<file path="config.mk">
export PLATFORM = ihp-sg13g2
export DESIGN_NAME = sd_crc_engine
export DESIGN_NICKNAME = d
export VERILOG_FILES = /design/src/rtl/sd_crc_pkg.sv /design/src/rtl/sd_crc_step_unit.sv /design/src/rtl/sd_crc_engine.sv
export SDC_FILE = /design/constraint.sdc
export NUM_CORES = 1
export LEC_CHECK = 0
export BUFFER_PORTS_ARGS = -buffer_cell sg13g2_buf_4
export CORE_MARGIN = 20
export CORE_UTILIZATION = 34
export DETAILED_ROUTE_END_ITERATION = 6
export PLACE_DENSITY_LB_ADDON = 0.1
export SLEW_MARGIN = 20
export SYNTH_ARGS = -nofsm -noshare
export SYNTH_HDL_FRONTEND = slang
export SYNTH_SLANG_ARGS = --single-unit
</file>
<file path="constraint.sdc">
create_clock -name clk -period 0.8 [get_ports clk]
set_input_delay 0.04 -clock clk [delete_from_list [all_inputs] [get_ports clk]]
set_output_delay 0.04 -clock clk [all_outputs]
set_load 0.005 [all_outputs]
</file>
<file path="src/rtl/sd_crc_pkg.sv">
// sd_crc_pkg: shared constants, FSM state type and the single-bit CRC step for the SD CRC engine
package sd_crc_pkg;
  localparam logic [6:0] CRC7_POLY = 7'h09;
  localparam logic [15:0] CRC16_POLY = 16'h1021;
  localparam int CMD_MSG_W = 40;
  localparam int DAT_BLOCK_W = 4096;
  typedef enum logic [1:0] {IDLE, SHIFT, DONE} state_t;
  // Operates on a 16-bit container; bits at and above w are forced to zero.
  function automatic logic [15:0] crc_step(input logic [15:0] crc, input logic din, input logic [15:0] poly, input int w);
    logic fb;
    logic [15:0] mask;
    fb = crc[w-1] ^ din;
    mask = 16'((32'd1 << w) - 32'd1);
    return ((crc << 1) ^ (fb ? poly : 16'h0)) & mask;
  endfunction
endpackage

</file>
<file path="src/rtl/sd_crc_step_unit.sv">
// sd_crc_step_unit: combinational BITS_PER_CYCLE-deep unrolled CRC update, MSB of bits applied first
module sd_crc_step_unit
  import sd_crc_pkg::*;
#(
  parameter int CRC_W = 7,
  parameter logic [CRC_W-1:0] POLY = 7'h09,
  parameter int BITS_PER_CYCLE = 1
) (
  input  logic [CRC_W-1:0]          crc_in,
  input  logic [BITS_PER_CYCLE-1:0] bits,
  output logic [CRC_W-1:0]          crc_out
);
  logic [CRC_W-1:0] acc;
  always_comb begin
    acc = crc_in;
    for (int i = BITS_PER_CYCLE - 1; i >= 0; i--)
      acc = CRC_W'(crc_step(16'(acc), bits[i], 16'(POLY), CRC_W));
    crc_out = acc;
  end
endmodule

</file>
<file path="src/rtl/sd_crc_engine.sv">
// sd_crc_engine: bit-serial CRC generator with Start/Busy/Valid handshake.
// Define SD_CRC_CHECK_EN to add the RxCRC input and Match output for receive-side checking.
module sd_crc_engine
  import sd_crc_pkg::*;
#(
  parameter int CRC_W = 7,
  parameter logic [CRC_W-1:0] POLY = 7'h09,
  parameter int MSG_W = 40,
  parameter int BITS_PER_CYCLE = 1,
  parameter logic [CRC_W-1:0] INIT = '0
) (
  input  logic             clk,
  input  logic             rst_n,
  input  logic             Start,
  input  logic [MSG_W-1:0] Message,
`ifdef SD_CRC_CHECK_EN
  input  logic [CRC_W-1:0] RxCRC,
`endif
  output logic             Busy,
  output logic             Valid,
  output logic [CRC_W-1:0] CRC
`ifdef SD_CRC_CHECK_EN
  ,
  output logic             Match
`endif
);
  localparam int BEATS = MSG_W / BITS_PER_CYCLE;
  localparam int CNT_W = $clog2(BEATS + 1);
  if (MSG_W % BITS_PER_CYCLE != 0) begin : g_err_msg_w
    $error("MSG_W must be a multiple of BITS_PER_CYCLE");
  end
  if (CRC_W < 1 || CRC_W > 16) begin : g_err_crc_w
    $error("CRC_W must be in 1..16");
  end
  if (BITS_PER_CYCLE != 1 && BITS_PER_CYCLE != 2 && BITS_PER_CYCLE != 4 && BITS_PER_CYCLE != 8) begin : g_err_bpc
    $error("BITS_PER_CYCLE must be 1, 2, 4 or 8");
  end
  state_t state, state_nx;
  logic accept;
  logic [MSG_W-1:0] sr;
  logic [CNT_W-1:0] cnt;
  logic [CRC_W-1:0] crc_step_out;
  sd_crc_step_unit #(.CRC_W(CRC_W), .POLY(POLY), .BITS_PER_CYCLE(BITS_PER_CYCLE)) u_step (
    .crc_in (CRC),
    .bits   (sr[MSG_W-1 -: BITS_PER_CYCLE]),
    .crc_out(crc_step_out)
  );
  // A request is taken from IDLE or DONE; while shifting it is dropped.
  always_comb begin
    accept = Start && state != SHIFT;
    state_nx = accept ? SHIFT : (state == SHIFT && cnt == CNT_W'(1)) ? DONE : state;
    Busy = state == SHIFT;
    Valid = state == DONE;
  end
  always_ff @(posedge clk or negedge rst_n)
    if (!rst_n) state <= IDLE;
    else state <= state_nx;
  always_ff @(posedge clk or negedge rst_n)
    if (!rst_n) begin
      sr <= '0;
      cnt <= '0;
      CRC <= INIT;
    end else if (accept) begin
      sr <= Message;
      cnt <= CNT_W'(BEATS);
      CRC <= INIT;
    end else if (state == SHIFT) begin
      sr <= sr << BITS_PER_CYCLE;
      cnt <= cnt - CNT_W'(1);
      CRC <= crc_step_out;
    end
`ifdef SD_CRC_CHECK_EN
  logic [CRC_W-1:0] rx_q;
  always_ff @(posedge clk or negedge rst_n)
    if (!rst_n) rx_q <= '0;
    else if (accept) rx_q <= RxCRC;
  assign Match = state == DONE && CRC == rx_q;
`endif
endmodule

</file>
==> results of run 1 <==
how the worst min path moves through the flow:
stage / startpoint / to / slack [ns]
final: Message[19] / sr[19] / 0.01
after global routing: Message[32] / sr[32] / 0.0009
after CTS: Message[22] / sr[22] / 0.0002
after detailed placement: Message[0] / sr[0] / 0.22
after global placement: Message[0] / sr[0] / 0.21
after floorplan: rst_n / CRC[0] / 0.14
sequential cells by signal (all words and copies together) (netlist names):
signal and flops:
sr 40, CRC 7, cnt 6, state 2
stage by stage:
stage	hold slack, ns	util	TNS [ns]	setup slack [ns]	total power [mW]
floorplan	0.137	-	0	0.0275	6.97
global placement	0.214	0.453	-0.00166	-0.00166	8.17
detailed placement	0.215	0.454	-1.53	-0.196	8.22
CTS	0.000169	0.492	-1.68	-0.0721	9.51
global route	0.000855	0.504	-2.69	-0.117	10.1
finish	0.0110	0.504	-0.762	-0.0518	9.52
cell usage in the layout (no fill, tap or decap), types with 14 or more instances in the layout:
master | netlist | final
buf_4 | 1 | 63
buf_8 | 1 | 18
buf_2 | 11 | 14
o21ai_1 | 51 | 51
nand2_1 | 46 | 41
dlygate4sd3_1 | 0 | 16
buf_1 | 9 | 23
nor2b_1 | 40 | 40
dfrbpq_1 | 55 | 55
a21oi_1 | 43 | 43
area by class of cell:
cell class | instances | area share
Multi-Input combinational cell | 207 | 0.281
Timing Repair Buffer | 130 | 0.295
Clock buffer | 9 | 0.0193
Inverter | 5 | 0.00484
Sequential cell | 55 | 0.399
Clock inverter | 1 | 0.000806
kinds of logic (layout without fill, tap and decap cells):
family,Yosys count,after routing,share of synthesized area
simple gates,107,107,0.190
compound gates,94,94,0.178
flops,55,55,0.564
buf+inv,27,145,0.0486
xor+xnor,4,4,0.0121
mux,2,2,0.00759
per-layer routing:
layer | share of wire | track usage | up-vias
Metal1 | - | - | 1255
Metal2 | 0.51 | 0.113 | 910
Metal3 | 0.48 | 0.0849 | 2
Metal4 | 0.0021 | 0 | 0
Metal5 | 0 | 0 | -
power groups by stage:
stage	Sequential, mW	Combinational (mW)	Clock [mW]
6_report	5.59	2.95	0.975
5_1_grt	5.67	3.27	1.10
4_1_cts	5.60	2.90	1.01
3_5_place_dp	5.63	2.59	0
3_3_place_gp	5.64	2.52	0
2_1_floorplan	5.55	1.42	0
repair_timing:
| item | 4_1_cts | 5_1_grt |
|---|---|---|
| gates resized for setup | 23 | 8 |
| endpoints found under the setup margin | 41 | 53 |
| pin swaps | 2 | 2 |
| setup buffers | 6 | 1 |
| hold buffers | 10 | 6 |
| hold endpoints to repair | 10 | 6 |
| gates cloned | 0 | 0 |
worst max-delay path: stages, from the launching register on:
cell      delay (ns)
dfrbpq_1        0.18
nand2b_2        0.12
inv_4           0.06
buf_2           0.09
buf_8           0.09
buf_8           0.08
nand2_1         0.05
o21ai_1         0.05
==> impl_metrics.env, run 1 <==
export IMPL_first_pass_iters=4
export IMPL_whs_path_depth=3
export IMPL_rrSetupSlack_ns=-0.05
export IMPL_cp_max_fo=8
export IMPL_max_cap_violations=0
export IMPL_die_width_um=159
export IMPL_viasPerCell=5.32
export IMPL_design_area_sq_mm=0.00675
export IMPL_min_path_type="in -> reg"
export IMPL_yosys_top_cells_area="dfrbpq_1 56%, o21ai_1 9.7%, a21oi_1 8.2%"
export IMPL_hold_viol=0
export IMPL_dieArea_sq_mm=0.0251
export IMPL_vdd_drop_max_v=0.0193
export IMPL_slew_headroom=0.942
export IMPL_p_clk_frac=0.102
export IMPL_drc=0
export IMPL_max_freq_mhz=1170
export IMPL_grt_max_degree=9
export IMPL_p_int_mw=7.43
export IMPL_status="finished, violations left"
export IMPL_crit_required_ns=0.90
export IMPL_routed_via_count=2167
export IMPL_p_per_area_mw_per_mm2=1410
export IMPL_worstMarginPinSlew_ns=0.145
export IMPL_clock_skew_ns=0.00714
export IMPL_violations="negative setup slack"
export IMPL_yosysSeqAreaShare=0.564
export IMPL_diodes=0
export IMPL_dp_cells=376
export IMPL_synthCells=289
export IMPL_clkLatencyLatePin_ns=0.24
export IMPL_switchingPower_mw=2.09
export IMPL_synth_area_sq_mm=0.00478
export IMPL_setup_viol=28
export IMPL_metal3WireLength_um=4240
export IMPL_nWellTaps=0
export IMPL_worstSetupEndpointType="flop"
export IMPL_instances_no_fill=407
export IMPL_netlist_top_cells_count="55 x dfrbpq_1, 51 x o21ai_1, 46 x nand2_1, 43 x a21oi_1, 40 x nor2b_1"
export IMPL_syn_to_final_growth_pct=41.3
export IMPL_rsz0062_at_grt="yes"
export IMPL_cts_buffer_depth=2
export IMPL_synth_most_common_cell="dfrbpq_1"
export IMPL_critical_path_class="reg -> reg"
export IMPL_coreArea_sq_mm=0.0134
export IMPL_cts_sinks=55
export IMPL_ys_flop_type="dfrbpq_1"
export IMPL_cts_tree="done"
export IMPL_antenna_found_initial=0
export IMPL_p_leak_nw=463
export IMPL_layout_area_seq_sq_mm=0.00269
export IMPL_initialDrtViolationCount=73
export IMPL_endpoint="sr[35]"
export IMPL_ant_nets=0
export IMPL_startpoint="state[1]"
export IMPL_synth_top_area_frac=0.564
export IMPL_start_util=0.357
export IMPL_critPathLaunchType="flop"
export IMPL_ys_warnings_count=1
export IMPL_clkTransAtPathRegs_ns=0.05
export IMPL_cp_arrival_ns=0.95
export IMPL_drv_fanout=0
export IMPL_cts_htree_levels=3
export IMPL_r2r_end="sr[35]"
export IMPL_n_fill_cell=778
export IMPL_nNetsFinal=451
export IMPL_pin_count=52
export IMPL_power_frac_seq=0.587
export IMPL_period_minus_slack_ns=0.852
export IMPL_placedInstanceArea_sq_mm=0.00607
export IMPL_sw_frac_of_total=0.220
export IMPL_yosysTopAreaCell="dfrbpq_1"
export IMPL_r2r_start="state[1]"
export IMPL_fin_ws_ns=-0.0518
export IMPL_multi_input_area_sq_mm=0.00190
export IMPL_grtUsageTotal=0.0488
export IMPL_dr_wl_metal4_um=18
export IMPL_syn_nets=332
export IMPL_wl_um=8780
export IMPL_final_max_slew_viol_count=0
export IMPL_synth_distinct_cells=22
export IMPL_p_comb_frac=0.310
export IMPL_drive_gt1_frac=0.270
export IMPL_dieHeight_um=159
export IMPL_ys_ff_latch=55
export IMPL_numCtsBuffers=9
export IMPL_wl_metal2_um=4520
export IMPL_portBuffers=51
export IMPL_num_rows=30
export IMPL_fin_crit_sh=1.06
export IMPL_grt_pass1_wl_um=14000
export IMPL_root_buffer="buf_4"
export IMPL_wire_per_inst_um=21.6
export IMPL_hpwl_um=6800
export IMPL_grt_pass1_vias=2253
export IMPL_gp_congestion=0.508
export IMPL_r2r_cells=7
export IMPL_overflow=0
export IMPL_avgSynthCellArea_sq_um=16.5
Note: power is estimated with default switching activity, not from simulation.
==> run 2, diff against run 1 <==
CORE_UTILIZATION = 50   (was 34)
REMOVE_ABC_BUFFERS = 1   (was default)
==> impl_metrics.env, run 2 (same netlist as run 1, synthesis figures left out) <==
export IMPL_max_stage_delay_ns=0.18
export IMPL_diodes=0
export IMPL_vdd_drop_max_v=0.0109
export IMPL_finalSetupTns_ns=-0.310
export IMPL_overflow=0
export IMPL_nNetsFinal=442
export IMPL_hold_worst_slack_ns=0.0121
export IMPL_wire_per_inst_um=21.2
export IMPL_dp_cells=375
export IMPL_clkTransAtPathRegs_ns=0.05
export IMPL_rsz0062_at_grt="yes"
export IMPL_critPathLaunchType="flop"
export IMPL_clock_skew_ns=0.00406
export IMPL_max_freq_mhz=1180
export IMPL_largest_reg_flops=40
export IMPL_period_minus_slack_ns=0.849
export IMPL_worstMarginPinSlew_ns=0.233
export IMPL_p_per_area_mw_per_mm2=1440
export IMPL_cp_arrival_ns=0.96
export IMPL_numCtsBuffers=9
export IMPL_dieArea_sq_mm=0.0190
export IMPL_cp_buffers_inverters=3
export IMPL_cts_tree="done"
export IMPL_cts_htree_levels=3
export IMPL_final_cell_mix="61 x buf_4, 54 x dfrbpq_1, 51 x o21ai_1"
export IMPL_coreArea_sq_mm=0.00921
export IMPL_reg_top3="sr: 40 flops, CRC: 7 flops, cnt: 6 flops"
export IMPL_setup_viol=20
export IMPL_drv_fanout=0
export IMPL_max_cap_violations=0
export IMPL_grt_pass1_vias=2247
export IMPL_initialDrtViolationCount=98
export IMPL_clkLatencyLatePin_ns=0.23
export IMPL_crit_top_cell="buf_8"
export IMPL_antenna_found_initial=0
export IMPL_largest_register="sr"
export IMPL_path_cells="nand2b_2 > inv_4 > buf_8 > buf_8 > mux2_1 > o21ai_1"
export IMPL_drive_gt1_frac=0.256
export IMPL_critical_path_class="reg -> reg"
export IMPL_layout_commonest_cell="buf_4"
export IMPL_min_path_type="in -> reg"
export IMPL_grt_pass1_wl_um=13400
export IMPL_viasPerCell=5.41
export IMPL_first_pass_iters=4
export IMPL_crit_required_ns=0.91
export IMPL_power_mw=9.37
export IMPL_root_buffer="buf_4"
export IMPL_fin_ws_ns=-0.0493
export IMPL_slew_headroom=0.907
export IMPL_grtUsageTotal=0.0622
export IMPL_wl_um=8450
export IMPL_grt_max_degree=9
export IMPL_gp_congestion=0.505
export IMPL_cp_max_fo=5
export IMPL_cts_buffer_depth=2
export IMPL_fin_crit_sh=1.06
export IMPL_portBuffers=51
export IMPL_cts_sinks=55
export IMPL_violations="negative setup slack"
export IMPL_n_fill_cell=419
export IMPL_status="finished, violations left"
export IMPL_p_leak_nw=224
export IMPL_hpwl_um=6440
export IMPL_nWellTaps=0
export IMPL_instances_no_fill=398
export IMPL_critPathSlowestCell="dfrbpq_1"
export IMPL_cpLargestDelayFamily="buffers and inverters"
export IMPL_final_max_slew_viol_count=0
export IMPL_start_util=0.519
export IMPL_hold_viol=0
export IMPL_routed_via_count=2153
export IMPL_ant_nets=0
export IMPL_dieHeight_um=138
export IMPL_syn_to_final_growth_pct=36.1
export IMPL_die_width_um=138
export IMPL_worstSetupEndpointType="flop"
export IMPL_pin_count=52
export IMPL_drc=0
export IMPL_num_rows=25
run 2: cell count changes in the layout (fill, tap and decap cells not counted), sizes merged:
cell,delta
dlygate4sd3,-9
run 2: report_power, final:
| part | total (mW) | switching, mW | internal, mW |
|---|---|---|---|
| combinational | 2.81 | 1.13 | 1.69 |
| clock | 0.970 | 0.551 | 0.419 |
| sequential | 5.59 | 0.376 | 5.21 |
| total | 9.37 | 2.05 | 7.32 |
run 2: timing repair:
item                                    CTS  global route
gates cloned                              0             0
hold endpoints to repair                  1             6
setup buffers                             5             1
endpoints found under the setup margin   41            55
gates resized for setup                  13            12
pin swaps                                 1             2
hold buffers                              1             6
run 2: layout make-up:
cell class | count | area, sq um | area share
clock buffers | 9 | 131 | 0.0201
clock inverters | 1 | 5.44 | 0.000837
inverters | 5 | 32.7 | 0.00502
multi-input cells | 207 | 1890 | 0.291
flip-flops and latches | 55 | 2700 | 0.415
repair buffers | 121 | 1750 | 0.269
run 2: path summary, 6_finish.rpt:
check | start | end | slack (ns) | cells after the start
min in group asynchronous | rst_n | state[1] | 0.39 | 2
setup reg to reg | state[1] | cnt[4] | -0.05 | 6
hold / removal | Message[33] | sr[33] | 0.01 | 3
max in group asynchronous | rst_n | sr[25] | 0.10 | 4
hold reg to reg | sr[3] | sr[4] | 0.28 | 2
setup / recovery | state[1] | cnt[4] | -0.05 | 6
run 2: metrics by stage:
stage,setup WS (ns),utilization,instance area [sq um]
after CTS,-0.0734,0.687,6330
after floorplan,-0.627,-,4580
after global routing,-0.0908,0.706,6500
after detailed placement,-0.0272,0.651,6000
final,-0.0493,0.706,6500
after global placement,0.00763,0.651,6000
run 2: layer usage:
metal / share of wire / GRT usage / vias to the layer above / wire [um]
Metal1: - / - / 1234 / -
Metal2: 0.60 / 0.167 / 902 / 5080
Metal3: 0.39 / 0.0911 / 17 / 3320
Metal4: 0.0066 / 0 / 0 / 56
Metal5: 0 / 0 / - / 0
run 2: tightest hold or removal path: stages:
cell and delay, ns:
buf_4 0.06, a21oi_1 0.07, o21ai_1 0.05
